**src/rtl/mem_port_arbiter_pkg.sv**
```systemverilog
// Shared types and constants for the memory port arbiter.
// Imported by the arbiter top and its winner-pick sub-module.
package mem_port_arbiter_pkg;

  localparam int WORD_WIDTH = 32;

  typedef enum logic [1:0] {
    ARB_IDLE  = 2'd0,
    ARB_ISSUE = 2'd1,
    ARB_WAIT  = 2'd2
  } arb_state_e;

  localparam logic ARB_MODE_FIXED = 1'b0;
  localparam logic ARB_MODE_RR    = 1'b1;

  // Wait counter holds MEM_LAT-1, MEM_LAT is at most 4.
  localparam int CNT_W = 2;

endpackage

```
**src/rtl/mem_port_arbiter_rr_pick.sv**
```systemverilog
// Combinational winner pick: fixed priority or round-robin from ptr+1.
// Fixed mode is the round-robin search anchored at N-1.
module mem_port_arbiter_rr_pick
  import mem_port_arbiter_pkg::*;
#(
  parameter int N  = 3,
  parameter int IW = $clog2(N)
) (
  input  logic [N-1:0]  i_req,
  input  logic [IW-1:0] i_ptr,
  input  logic          i_mode,
  output logic [N-1:0]  o_gnt,
  output logic [IW-1:0] o_idx,
  output logic          o_valid
);

  logic [IW-1:0] w_base;
  logic [IW:0]   w_pos;

  assign w_base = (i_mode == ARB_MODE_RR) ? i_ptr : IW'(N - 1);

  always_comb begin
    o_gnt   = '0;
    o_idx   = '0;
    o_valid = 1'b0;
    w_pos   = '0;
    for (int k = 1; k <= N; k++) begin
      w_pos = {1'b0, w_base} + (IW+1)'(k);
      if (w_pos >= (IW+1)'(N)) begin
        w_pos = w_pos - (IW+1)'(N);
      end
      if (!o_valid && i_req[w_pos[IW-1:0]]) begin
        o_valid               = 1'b1;
        o_idx                 = w_pos[IW-1:0];
        o_gnt[w_pos[IW-1:0]]  = 1'b1;
      end
    end
  end

endmodule

```
**src/rtl/mem_port_arbiter.sv**
```systemverilog
// N-requester arbiter sharing one single-port memory, one access in flight.
// IDLE/ISSUE/WAIT; arbitration in IDLE and in the last WAIT cycle.
module mem_port_arbiter
  import mem_port_arbiter_pkg::*;
#(
  parameter int W       = WORD_WIDTH,
  parameter int N       = 3,
  parameter int MEM_LAT = 1,
  parameter int RR      = 0
) (
  input  logic           i_clk,
  input  logic           i_rst,
  input  logic [N-1:0]   i_req,
  input  logic [N-1:0]   i_we,
  input  logic [N*W-1:0] i_addr,
  input  logic [N*W-1:0] i_wdata,
  output logic [N-1:0]   o_gnt,
  output logic [N-1:0]   o_rvalid,
  output logic [W-1:0]   o_rdata,
  output logic           o_busy,
  output logic           o_mem_en,
  output logic           o_mem_we,
  output logic [W-1:0]   o_mem_addr,
  output logic [W-1:0]   o_mem_wdata,
  input  logic [W-1:0]   i_mem_rdata
);

  localparam int IW = $clog2(N);
  localparam logic MODE =
    (RR != 0) ? ARB_MODE_RR : ARB_MODE_FIXED;
  localparam logic [CNT_W-1:0] CNT_LOAD =
    CNT_W'(MEM_LAT - 1);

  arb_state_e       r_state;
  arb_state_e       w_next;
  logic [CNT_W-1:0] r_cnt;
  logic [IW-1:0]    r_ptr;
  logic [N-1:0]     r_oh;
  logic [N-1:0]     r_rvalid;
  logic             r_we;
  logic [W-1:0]     r_addr;
  logic [W-1:0]     r_wdata;
  logic [W-1:0]     r_rdata;

  logic [N-1:0]     w_win_oh;
  logic [IW-1:0]    w_win_idx;
  logic             w_win_valid;
  logic             w_last;
  logic             w_arb;
  logic             w_take;
  logic             w_issue;

  mem_port_arbiter_rr_pick #(
    .N  (N),
    .IW (IW)
  ) u_pick (
    .i_req   (i_req),
    .i_ptr   (r_ptr),
    .i_mode  (MODE),
    .o_gnt   (w_win_oh),
    .o_idx   (w_win_idx),
    .o_valid (w_win_valid)
  );

  assign w_issue = (r_state == ARB_ISSUE);
  assign w_last  = (r_state == ARB_WAIT) && (r_cnt == '0);
  assign w_arb   = (r_state == ARB_IDLE) || w_last;
  assign w_take  = w_arb && w_win_valid;

  always_comb begin
    w_next = r_state;
    unique case (r_state)
      ARB_IDLE: begin
        if (w_win_valid) w_next = ARB_ISSUE;
      end
      ARB_ISSUE: w_next = ARB_WAIT;
      ARB_WAIT: begin
        if (w_last) begin
          w_next = w_win_valid ? ARB_ISSUE : ARB_IDLE;
        end
      end
      default: w_next = ARB_IDLE;
    endcase
  end

  always_ff @(posedge i_clk) begin
    if (i_rst) begin
      r_state  <= ARB_IDLE;
      r_cnt    <= '0;
      r_ptr    <= IW'(N - 1);
      r_oh     <= '0;
      r_rvalid <= '0;
      r_we     <= 1'b0;
      r_addr   <= '0;
      r_wdata  <= '0;
      r_rdata  <= '0;
    end else begin
      r_state  <= w_next;
      r_rvalid <= '0;
      if (w_take) begin
        r_oh    <= w_win_oh;
        r_ptr   <= w_win_idx;
        r_we    <= i_we[w_win_idx];
        r_addr  <= i_addr[w_win_idx*W +: W];
        r_wdata <= i_wdata[w_win_idx*W +: W];
      end
      if (w_issue) begin
        r_cnt <= CNT_LOAD;
      end else if (r_state == ARB_WAIT && r_cnt != '0) begin
        r_cnt <= r_cnt - 1'b1;
      end
      // r_we still names the finishing access here
      if (w_last && !r_we) begin
        r_rvalid <= r_oh;
        r_rdata  <= i_mem_rdata;
      end
    end
  end

  assign o_gnt       = w_issue ? r_oh : '0;
  assign o_rvalid    = r_rvalid;
  assign o_rdata     = r_rdata;
  assign o_busy      = (r_state != ARB_IDLE);
  assign o_mem_en    = w_issue;
  assign o_mem_we    = w_issue && r_we;
  assign o_mem_addr  = r_addr;
  assign o_mem_wdata = r_wdata;

endmodule

```
**config.mk**
```make
export PLATFORM = ihp-sg13g2
export DESIGN_NAME = mem_port_arbiter
export DESIGN_NICKNAME = d
export VERILOG_FILES = /design/src/rtl/mem_port_arbiter_pkg.sv /design/src/rtl/mem_port_arbiter_rr_pick.sv /design/src/rtl/mem_port_arbiter.sv
export SDC_FILE = /design/constraint.sdc
export NUM_CORES = 1
export LEC_CHECK = 0
export BUFFER_PORTS_ARGS = -buffer_cell sg13g2_buf_2
export CORE_MARGIN = 25
export CORE_UTILIZATION = 30
export DETAILED_ROUTE_END_ITERATION = 7
export GPL_TIMING_DRIVEN = 0
export PLACE_DENSITY = 0.56
export SYNTH_ARGS = -nofsm -noshare
export SYNTH_HDL_FRONTEND = slang
export SYNTH_HIERARCHICAL = 1
export SYNTH_SLANG_ARGS = --single-unit
```
**constraint.sdc**
```tcl
create_clock -name i_clk -period 1.3 [get_ports i_clk]
set_input_delay 0.065 -clock i_clk [delete_from_list [all_inputs] [get_ports i_clk]]
set_output_delay 0.065 -clock i_clk [all_outputs]
set_load 0.1 [all_outputs]
```
# After elaboration in Yosys (flattened, before gate mapping)

Index checks and enable logic that the tools add are counted.

Eq/ne operators: 4
Div/mod/pow operators: 0
Multiply operators: 0
Mux-type cells: 15
$lt $le $gt $ge: 1
Bitwise operators: 1
Add/subtract/negate cells: 1
Shifts and indexed selects: 2
Reduce and logical (&&, ||, !) cells: 18

Operators by type and width:

| kind                                                        | count |
|---|---|
| indexed part select 96 x 8 -> 32 bit                        | 2 |
| 2-to-1 mux 2 bit                                            | 4 |
| logical AND 1 bit                                           | 7 |
| 2-to-1 mux 1 bit                                            | 7 |
| 2-to-1 mux 3 bit                                            | 2 |
| one-hot mux 2 bit (3 select lines)                          | 1 |
| logical NOT 2 bit                                           | 2 |
| != test 2 bit (second input constant)                       | 2 |
| nonzero test 2 bit                                          | 2 |
| OR reduction 2 bit                                          | 2 |
| logical NOT 1 bit                                           | 3 |
| less-than comparator 2 x 3 -> 1 bit (second input constant) | 1 |
| binary-select mux 1 bit (select 2 bit)                      | 1 |
| equality test 2 x 1 -> 1 bit (second input constant)        | 1 |
| equality test 2 bit (second input constant)                 | 1 |
| AND reduction 2 bit                                         | 1 |
| subtractor 2 x 1 -> 2 bit (second input constant)           | 1 |
| logical OR 1 bit                                            | 1 |
| inverter 1 bit                                              | 1 |

Latch bits: 0
Output and inout bits: 105
Input port bits: 232
Bits in read-only memories: 0
Bits in writable memories: 0
Logic and storage cells: 50
Memories kept: 0
Register bits after elaboration: 107

# Depth between registers and ports, before layout

Gate-level depths: netlist (run 1).

Depth after elaboration: 10
Gate-level depth with buffers: 10
Gate-level depth less buffers: 7

# Modules after synthesis

The synthesis (run 1) kept the hierarchy.

By module, submodules not included:

| module                   | instances | area an instance (µm²) | cells an instance |
|---|---|---|---|
| mem_port_arbiter         | 1         | 10,610.6               | 573 |
| mem_port_arbiter_rr_pick | 1         | 179.6                  | 21 |

# Least setup slack after synthesis (run 1)

No wires, ideal clock.

Path type: reg2reg
From: reg, netlist name r_ptr[1]
To: reg r_addr[0] (netlist: o_mem_addr[0])
Cell stages (with the launch flop): 10
Data required time: 1,174 ps
Setup slack: 3 ps
Arrival: 1,171 ps
Path buffers: 4
Cells stage by stage: dfrbpq_1 -> nor3_1 -> nor3_1 -> buf_1 -> buf_2 -> buf_4 -> buf_2 -> mux2_1 -> a221oi_1 -> nor3_1

RTL lines:

| what                 | line                    | RTL |
|---|---|---|
| end signal, assigned | mem_port_arbiter.sv:104 | `r_addr <= i_addr[w_win_idx*W +: W];` |
| end, declared        | mem_port_arbiter.sv:41  | `logic [W-1:0] r_addr;` |

==> results of run 1 <==
==> worst register-to-register path, delay by kind of cell, from the launching register on <==
family / cells / stage delay (ns)
AO/OA/AOI/OAI: 1 / 0.17
buffers and inverters: 6 / 0.45
flip-flops: 1 / 0.19
multiplexers: 1 / 0.16
AND/OR/NAND/NOR: 3 / 0.23
==> what timing repair did <==
| item | in CTS | in global routing |
|---|---|---|
| hold buffers | 59 | 3 |
| resized for setup | 66 | 49 |
| setup endpoints to repair | 91 | 86 |
| endpoints found under the hold margin | 59 | 3 |
| pin swaps | 12 | 49 |
| setup buffers | 18 | 10 |
==> final timing paths <==
check | to | start | slack [ns] | cells after the start
setup / recovery | o_mem_wdata[20]$_SDFFE_PP0P_ | r_ptr[0]$_SDFFE_PP0P_ | -0.02 | 11
hold / removal | o_mem_wdata[7]$_SDFFE_PP0P_ | i_wdata[71] | 0.02 | 3
setup reg to reg | o_mem_wdata[20]$_SDFFE_PP0P_ | r_ptr[0]$_SDFFE_PP0P_ | -0.02 | 11
hold reg to reg | o_rvalid[2]$_SDFF_PP0_ | r_oh[2]$_SDFFE_PP0P_ | 0.28 | 1
==> routing by layer <==
layer / vias to the layer above / wire [um]
Metal3: 52 / 17810
Metal1: 3319 / -
Metal4: 0 / 346
Metal2: 2808 / 19180
Metal5: - / 0
==> cell type report <==
type                       instances  area (um^2)  share of cell area
inverter                           8        48.99            0.002758
sequential                       109         5343              0.3008
tie                              114        827.4             0.04658
multi-input combinational        413         4801              0.2703
timing repair buffer             474         5097              0.2869
clock inverter                     3        16.33           0.0009193
buffer                            60        880.0             0.04954
clock buffer                      17        749.3             0.04219
==> registers in the layout, indices dropped and copies added, names as in the netlist <==
name	cells
r_we	1
o_mem_addr	32
o_mem_wdata	32
r_ptr	2
r_state	2
o_rdata	32
r_oh	3
r_cnt	2
o_rvalid	3
==> cell families after synthesis <==
family / Yosys count
other: 2
AO/OA/AOI/OAI: 113
flip-flops: 109
buffers and inverters: 70
AND/OR/NAND/NOR: 234
multiplexers: 66
==> per-stage QoR <==
step | total power, W | instance area (um^2) | setup WS [ns] | utilization
4_1_cts | 0.01040 | 17360 | -0.001848 | 0.4957
5_1_grt | 0.01077 | 17760 | -0.08636 | 0.5071
2_1_floorplan | 0.006528 | 11600 | 0.002963 | -
3_3_place_gp | 0.007194 | 14640 | -0.3453 | 0.4180
6_report | 0.01039 | 17760 | -0.01694 | 0.5071
3_5_place_dp | 0.007264 | 15020 | -0.8011 | 0.4288
==> where the power goes <==
part	switching (W)	total, W	internal (W)
Combinational	0.00161	0.00258	0.000968
Clock	0.000999	0.00285	0.00185
Sequential	0.0000869	0.00496	0.00487
Total	0.00270	0.0104	0.00769
==> cells in the final DEF (no fill, tap or decap), types with 2 or more instances in the layout <==
cell type	count
a21oi_1	12
and2_1	9
tielo	5
mux2_1	66
nand3b_1	2
a21o_1	2
nand2_1	41
buf_16	27
a21oi_2	31
dlygate4sd3_1	62
buf_4	4
inv_1	10
nor3_1	64
nor3_2	4
or2_1	2
dfrbpq_1	107
buf_1	56
dfrbpq_2	2
nand2b_1	5
nor2_1	69
buf_2	376
nand2_2	31
o21ai_1	2
a221oi_1	65
buf_8	26
tiehi	109
==> results.py, run 1 <==
metrics = {
    "layout": {
        "nFillCells": 2050,
        "n_antenna_cell": 0,
        "drive_gt1_frac": 0.4232,
        "nets": 1429,
        "fin_cells": 1198,
        "area_delta_synth_final_pct": 64.62,
    },
    "floorplan": {
        "ios": 337,
        "rows": 49,
        "coreArea_um2": 35030,
        "initial_core_util": 0.3080,
        "die_w_um": 239.7,
        "tap-cell-count": 0,
        "dieArea_um2": 57430,
        "die_h_um": 239.7,
    },
    "yosys": {
        "synthXorXnorAreaFrac": 0,
        "synth_ff_type": "dfrbpq_1",
        "synth_seq_area_share": 0.4949,
        "synthTopCellsByArea": "dfrbpq_1, mux2_1, a221oi_1",
        "synthCells": 594,
        "yosysMostFrequentCell": "dfrbpq_1",
        "synth_mux_area_frac": 0.1110,
        "postSynthAreaPerCell_um2": 18.17,
        "synth-simple-area-share": 0.1863,
        "synth-seq-cells": 109,
        "yosysTopAreaCell": "dfrbpq_1",
        "synth_compound_area_frac": 0.1438,
        "ys_types": 29,
        "synth_top_area_share": 0.4949,
        "synthesis.area_um2": 10790,
        "synth_comb_area_leader": "simple AND/OR/NAND/NOR gates",
        "synthTopCellsByCount": "dfrbpq_1, nor2_1, nor3_1",
        "yosys_warnings": 4,
    },
    "sta": {
        "rsz0062_at_grt": "yes",
        "fin_crit_sh": 1.013,
        "relSlewSlack": 0.8906,
        "fanout_violations": 1,
        "worst_pin_slew_ns": 0.2744,
        "final-hold-violation-count": 0,
        "fin_hold_ws_ns": 0.01509,
        "slew_viol_final": 0,
        "setup_tns_ns": -0.1299,
        "max_clock_freq_mhz": 759.3,
        "timing.final.ws_setup_ns": -0.01694,
        "min_period_ns": 1.317,
        "final-setup-viol-count": 18,
        "clock-skew-final_ns": 0.002489,
    },
    "detailed_routing": {
        "drc": 0,
        "vias_per_cell": 5.158,
        "finalWirelength_um": 37330,
        "route.vias.total": 6179,
        "dr.pass1.iters": 5,
        "dr.first_iter.drc_count": 320,
        "final_antenna_net_count": 0,
        "wl_per_cell_um": 31.16,
    },
    "critical_path": {
        "path_class": "reg2reg",
        "path_cells": "inv_4 > nor3_2 > nor3_2 > buf_8 > buf_16 > buf_16 > buf_8 > buf_16 > mux2_1 > a221oi_1 > nor3_1",
        "worstPathRequired_ns": 1.48,
        "critPathLaunchType": "flip-flop",
        "cpMostUsedCell": "buf_16",
        "cpPeakStageDelay_ns": 0.19,
        "crit_family": "buffers and inverters",
        "crit_path_end_kind": "flip-flop",
        "critPathSlowestCell": "dfrbpq_2",
        "critical_path_arrival_ns": 1.50,
        "critical_path_buf_inv_count": 6,
        "cp_max_fo": 8,
    },
    "place": {
        "portBuffers": 335,
        "dp_cells": 1093,
        "globalplace.congestion": 0.6282,
        "dp_hpwl_um": 30540,
    },
    "clock_network": {
        "clockBufferDepth": 2,
        "ctsRootBufferMaster": "buf_8",
        "cts_buffers": 17,
        "clkTransAtPathRegs_ns": 0.03,
        "numClockSinks": 109,
        "cts_tree": "built",
        "clock_latency_ns": 0.30,
        "cts.htree.levels": 4,
    },
    "global_route": {
        "gr-total-overflow": 0,
        "grt_use_metal3": 0.1445,
        "metal2_usage": 0.1976,
        "grt_first_pass_wirelength_um": 53280,
        "grt-busiest-layer": "Metal2",
        "track_usage": 0.08427,
        "grt_max_degree": 17,
        "grt_pass1_vias": 6878,
        "antenna_found_initial": 0,
        "use_metal4": 0,
    },
    "pwr": {
        "power_leakage_nw": 1220,
        "p_per_area_nw_per_um2": 584.9,
        "peakVddDrop_v": 0.009217,
    },
    "run_status": {
        "status": "complete, but fails checks",
        "violations": "max-fanout violations, negative setup slack",
    },
    "worst_hold_path": {
        "hp-class": "in2reg",
    },
    "job": {
        "drv_cap": 0,
    },
}
(Power assumes the default switching activity.)
==> run 2, diff against run 1 <==
Settings changed: REMOVE_ABC_BUFFERS from default to 1, TNS_END_PERCENT from default to 10.
==> run 2 against run 1 <==
Net effect:
- non-clock buffer count down 44
- via count fell by 1.6%
- final area shrank 4.1%
- highest routed layer unchanged
- critical endpoint is now o_mem_wdata[21]$_SDFFE_PP0P_
- routed wire length shrank 1.2%
- setup slack worse by 0.010 ns
- die area unchanged
- the flow still finishes with violations (max-fanout violations, negative setup slack)
==> results.py, run 2 (synthesis gave the netlist of run 1 again) <==
metrics = {
    "run_status": {
        "status": "complete, but fails checks",
        "violations": "max-fanout violations, negative setup slack",
    },
    "critical_path": {
        "rrSetupSlack_ns": -0.03,
        "critical_path_arrival_ns": 1.49,
        "cp_max_fo": 8,
        "rr_startpoint": "r_ptr[0]$_SDFFE_PP0P_",
        "r2r_cells": 12,
        "crit_path_end_kind": "flip-flop",
        "path_class": "reg2reg",
        "worstPathRequired_ns": 1.46,
        "crit_path_start": "r_ptr[0]$_SDFFE_PP0P_",
        "critPathLaunchType": "flip-flop",
        "worstReg2RegEnd": "o_mem_wdata[21]$_SDFFE_PP0P_",
    },
    "place": {
        "globalplace.congestion": 0.6090,
        "portBuffers": 336,
        "post-place-ws_ns": -0.9488,
        "dpl_cell_area_um2": 14670,
        "dp_hpwl_um": 30180,
    },
    "worst_hold_path": {
        "hp-class": "in2reg",
        "holdPathStages": 3,
        "worstHoldStart": "i_addr[83]",
        "hold_end": "o_mem_addr[19]$_SDFFE_PP0P_",
    },
    "sta": {
        "slew_viol_final": 0,
        "worst_pin_slew_ns": 0.2698,
        "timing.final.ws_setup_ns": -0.02704,
        "rsz0062_at_grt": "yes",
        "relSlewSlack": 0.8924,
        "fanout_violations": 1,
        "clock-skew-final_ns": 0.003974,
        "min_period_ns": 1.327,
        "fin_hold_ws_ns": 0.01494,
        "final-hold-violation-count": 0,
        "final-setup-viol-count": 10,
        "max_clock_freq_mhz": 753.6,
        "setup_tns_ns": -0.1760,
        "fin_crit_sh": 1.021,
    },
    "floorplan": {
        "tap-cell-count": 0,
        "coreArea_um2": 35030,
        "rows": 49,
        "ios": 337,
        "die_h_um": 239.7,
        "initial_core_util": 0.3080,
        "die_w_um": 239.7,
        "dieArea_um2": 57430,
    },
    "pwr": {
        "power_leakage_nw": 1251,
        "peakVddDrop_v": 0.01608,
        "p_per_area_nw_per_um2": 601.1,
    },
    "layout": {
        "layout.cells.most_common": "buf_2",
        "area_delta_synth_final_pct": 57.79,
        "multiInputGateArea_um2": 4786,
        "n_antenna_cell": 0,
        "fin_util": 0.4861,
        "final_cell_mix": "buf_2, tiehi, dfrbpq_1",
        "seqCellArea_um2": 5345,
        "drive_gt1_frac": 0.4142,
        "fin_area_um2": 17030,
        "nFillCells": 2073,
        "nets": 1385,
    },
    "job": {
        "drv_cap": 0,
    },
    "global_route": {
        "gr-total-overflow": 0,
        "grt_first_pass_wirelength_um": 51910,
        "track_usage": 0.08220,
        "antenna_found_initial": 0,
        "grt_pass1_vias": 6791,
        "grt_max_degree": 17,
    },
    "clock_network": {
        "clockBufferDepth": 2,
        "cts.htree.levels": 4,
        "ctsRootBufferMaster": "buf_8",
        "numClockSinks": 109,
        "cts_buffers": 17,
        "cts_tree": "built",
        "clkTransAtPathRegs_ns": 0.03,
        "clock_latency_ns": 0.30,
    },
    "detailed_routing": {
        "dr.pass1.iters": 4,
        "dr.first_iter.drc_count": 314,
        "wl_per_cell_um": 31.95,
        "final_antenna_net_count": 0,
        "drc": 0,
        "route.vias.total": 6079,
        "finalWirelength_um": 36870,
        "vias_per_cell": 5.268,
    },
}
run 2: layer usage:
| metal | global-route usage | up-vias | wire, um |
|---|---|---|---|
| Metal1 | - | 3236 | - |
| Metal2 | 0.1852 | 2791 | 18040 |
| Metal3 | 0.1460 | 52 | 18340 |
| Metal4 | 0.001200 | 0 | 497 |
| Metal5 | 0 | - | 0 |
run 2: layout make-up:
| cell class | instances | share of cell area |
|---|---|---|
| Sequential cell | 109 | 0.3139 |
| Timing Repair Buffer | 490 | 0.3085 |
| Multi-Input combinational cell | 413 | 0.2811 |
| Tie cell | 114 | 0.04859 |
| Clock buffer | 17 | 0.04401 |
| Inverter | 8 | 0.002877 |
| Clock inverter | 3 | 0.0009591 |
run 2: worst max-delay path, cell delays in order (launching register included):
cell and delay (ns):
dfrbpq_2 0.20, inv_4 0.03, nor3_2 0.12, nor3_2 0.07, buf_8 0.09, buf_16 0.08
nor2_2 0.07, buf_8 0.10, buf_16 0.08, buf_8 0.08, buf_16 0.07, a221oi_1 0.09
nor3_1 0.11
run 2: power by group:
| part | switching [W] | internal (W) |
|---|---|---|
| Clock | 0.000967 | 0.00185 |
| Combinational | 0.00159 | 0.000862 |
| Sequential | 0.0000887 | 0.00487 |
| Total | 0.00265 | 0.00758 |
run 2: what timing repair did:
action                     in CTS  in global routing
pin swaps                      44                 46
setup endpoints to repair      86                 92
resized for setup              88                 21
hold buffers                   48                  0
setup buffers                   7                  9
hold endpoints to repair       48                  0
run 2: stage by stage:
step / std cells / power (W)
after floorplan: 644 / 0.006553
after global placement: 980 / 0.007333
after detailed placement: 1070 / 0.007210
after CTS: 1145 / 0.01028
after global routing: 1154 / 0.01060
final: 1154 / 0.01024
run 2: worst max-delay path by stage:
stage | to | slack (ns) | cells past startpoint
final | o_mem_wdata[21]$_SDFFE_PP0P_ | -0.03 | 12
after global routing | o_mem_addr[24]$_SDFFE_PP0P_ | -0.13 | 12
after CTS | o_mem_wdata[10]$_SDFFE_PP0P_ | -0.04 | 12
after detailed placement | o_mem_wdata[31]$_SDFFE_PP0P_ | -0.95 | 14
after global placement | o_mem_addr[25]$_SDFFE_PP0P_ | -7.55 | 6
after floorplan | o_mem_addr[0]$_SDFFE_PP0P_ | -4.63 | 5
==> run 3, diff against run 2 <==
Settings changed: ABC_AREA from default to 1, PLACE_DENSITY 0.56 to 0.53.
==> run 3 against run 2 <==
Net effect:
- the flow finishes with violations (max-fanout violations)
- sequential share of layout area down 3.2 points
- register-to-register slack better by 0.14 ns
- combinational power rose to 3.0 times the previous value
- maximum frequency up 11%
- global-route usage down 0.20 points
- critical path depth up 6
- largest power group is now combinational logic
==> results.py, run 3 <==
metrics = {
    "run_status": {
        "status": "complete, but fails checks",
        "violations": "max-fanout violations",
    },
    "sta": {
        "slew_viol_final": 0,
        "setup_tns_ns": 0,
        "max_clock_freq_mhz": 839.5,
        "relSlewSlack": 0.9009,
        "fin_hold_ws_ns": 0.02106,
        "fin_crit_sh": 0.9164,
        "fanout_violations": 1,
        "worst_pin_slew_ns": 0.2484,
        "clock-skew-final_ns": 0.006548,
        "final-setup-viol-count": 0,
        "timing.final.ws_setup_ns": 0.1087,
        "min_period_ns": 1.191,
        "rsz0062_at_grt": "yes",
        "final-hold-violation-count": 0,
    },
    "clock_network": {
        "cts_tree": "built",
        "numClockSinks": 109,
        "clockBufferDepth": 2,
        "clock_latency_ns": 0.31,
        "clkTransAtPathRegs_ns": 0.03,
        "ctsRootBufferMaster": "buf_8",
        "cts.htree.levels": 4,
        "cts_buffers": 17,
    },
    "detailed_routing": {
        "dr.pass1.iters": 4,
        "vias_per_cell": 4.701,
        "dr.first_iter.drc_count": 316,
        "drc": 0,
        "wl_per_cell_um": 24.93,
        "final_antenna_net_count": 0,
        "route.vias.total": 7977,
        "finalWirelength_um": 42300,
    },
    "floorplan": {
        "ios": 337,
        "die_w_um": 261.1,
        "rows": 55,
        "initial_core_util": 0.3058,
        "dieArea_um2": 68150,
        "tap-cell-count": 0,
        "die_h_um": 261.1,
        "coreArea_um2": 43710,
    },
    "place": {
        "post-place-ws_ns": -1.232,
        "globalplace.congestion": 0.5997,
        "portBuffers": 336,
        "dp_hpwl_um": 35370,
        "dp_cells": 1651,
    },
    "yosys": {
        "synth-seq-cells": 109,
        "synth_seq_area_share": 0.3995,
        "postSynthAreaPerCell_um2": 11.46,
        "synthTopCellsByCount": "nand2_1, nor2_1, inv_1",
        "yosysTopAreaCell": "dfrbpq_1",
        "synthTopCellsByArea": "dfrbpq_1, nand2_1, nor2_1",
        "synthesis.area_um2": 13360,
        "synth_top_area_share": 0.3995,
        "yosys_warnings": 4,
        "synthCells": 1166,
        "yosysMostFrequentCell": "nand2_1",
        "ys_types": 20,
        "synth_ff_type": "dfrbpq_1",
    },
    "critical_path": {
        "r2r_cells": 10,
        "crit_path_end_kind": "flip-flop",
        "rrSetupSlack_ns": 0.11,
        "critPathLaunchType": "primary input",
        "cp_max_fo": 8,
        "worstReg2RegEnd": "o_rdata[31]$_SDFFE_PP0P_",
        "crit_path_start": "i_req[0]",
        "path_class": "in2reg",
        "rr_startpoint": "r_state[1]$_SDFFE_PP0P_",
        "critical_path_arrival_ns": 1.37,
        "worstPathRequired_ns": 1.48,
    },
    "layout": {
        "n_antenna_cell": 0,
        "drive_gt1_frac": 0.2711,
        "fin_cells": 1697,
        "nFillCells": 2934,
        "area_delta_synth_final_pct": 42.00,
        "fin_util": 0.4342,
        "nets": 1928,
        "final_cell_mix": "nand2_1, buf_2, nor2_1",
        "layout.cells.most_common": "nand2_1",
    },
    "global_route": {
        "antenna_found_initial": 0,
        "grt_max_degree": 17,
        "track_usage": 0.08017,
        "grt_pass1_vias": 8364,
        "gr-total-overflow": 0,
        "grt_first_pass_wirelength_um": 61080,
    },
    "pwr": {
        "seqPwrFrac": 0.359,
        "p_per_area_nw_per_um2": 849.8,
        "p_sw_frac": 0.4003,
        "p_int_w": 0.009671,
        "peakVddDrop_v": 0.02066,
        "p_sw_w": 0.006456,
        "comb_power_share": 0.463,
        "clkPwrFrac": 0.178,
        "power_leakage_nw": 1625,
    },
    "worst_hold_path": {
        "worstHoldStart": "i_mem_rdata[5]",
        "hp-class": "in2reg",
        "holdPathStages": 5,
        "hold_end": "o_rdata[5]$_SDFFE_PP0P_",
    },
    "job": {
        "drv_cap": 0,
    },
}
run 3: timing repair:
| action | CTS | global route |
|---|---|---|
| gates cloned | 0 | 0 |
| pin swaps | 0 | 13 |
| setup buffers | 7 | 8 |
| hold buffers | 13 | 5 |
| endpoints found under the hold margin | 17 | 5 |
| setup endpoints to repair | 97 | 87 |
| resized for setup | 60 | 80 |
run 3: critical path, cell delays in order:
cell and delay (ns):
buf_2 0.07, inv_1 0.05, nor2_1 0.05, nor2_2 0.05
nand2_1 0.06, nor2_2 0.09, nand3_1 0.11, nand2_2 0.08
buf_8 0.09, nor2b_2 0.12, buf_8 0.10, buf_16 0.08
buf_16 0.08, buf_8 0.07, nand2_1 0.06, nand2_2 0.05
nor2_1 0.04, nor2_1 0.05
run 3: logic make-up (layout without fill, tap and decap cells):
kind of cell | count (synthesis) | in the layout | synth area share
other | 2 | 113 | 0.001086
buffers and inverters | 190 | 610 | 0.1082
AO/OA/AOI/OAI | 3 | 3 | 0.002036
XOR/XNOR | 1 | 1 | 0.001086
AND/OR/NAND/NOR | 861 | 861 | 0.4881
flip-flops | 109 | 109 | 0.3995
run 3: worst max path at each step:
| stage | to |
|---|---|
| 3_3_place_gp | o_mem_wdata[3]$_SDFFE_PP0P_ |
| 5_1_grt | o_mem_wdata[6]$_SDFFE_PP0P_ |
| 4_1_cts | o_mem_wdata[3]$_SDFFE_PP0P_ |
| 6_report | o_mem_wdata[6]$_SDFFE_PP0P_ |
| 3_5_place_dp | o_mem_addr[24]$_SDFFE_PP0P_ |
| 2_1_floorplan | o_mem_addr[0]$_SDFFE_PP0P_ |
run 3: power by group through the flow:
stage               registers (W)  clock network, W  logic, W
global placement          0.00546                 0   0.00542
detailed placement        0.00584                 0   0.00690
floorplan                 0.00805                 0   0.00286
finish                    0.00579           0.00287   0.00747
global route              0.00585           0.00307   0.00814
CTS                       0.00580           0.00296   0.00717
run 3: final cells by class:
type,count,area [um^2],share of cell area
Multi-Input combinational cell,865,6644,0.3501
Sequential cell,109,5342,0.2815
Timing Repair Buffer,470,4736,0.2495
Tie cell,113,820.1,0.04321
Clock buffer,17,749.3,0.03948
Inverter,120,671.3,0.03537
Clock inverter,3,16.33,0.0008604
run 3: per-stage QoR:
| stage | total power (W) | area (um^2) |
|---|---|---|
| 3_5_place_dp | 0.01274 | 17220 |
| 5_1_grt | 0.01707 | 18980 |
| 6_report | 0.01613 | 18980 |
| 2_1_floorplan | 0.01091 | 13390 |
| 4_1_cts | 0.01593 | 18460 |
| 3_3_place_gp | 0.01088 | 16440 |
run 3: per-layer routing:
metal,vias up,GRT usage,share of wire,wire (um)
Metal1,4438,-,-,-
Metal3,61,0.1436,0.50,21090
Metal5,-,0,0,0
Metal2,3478,0.1801,0.49,20820
Metal4,0,0,0.0093,394
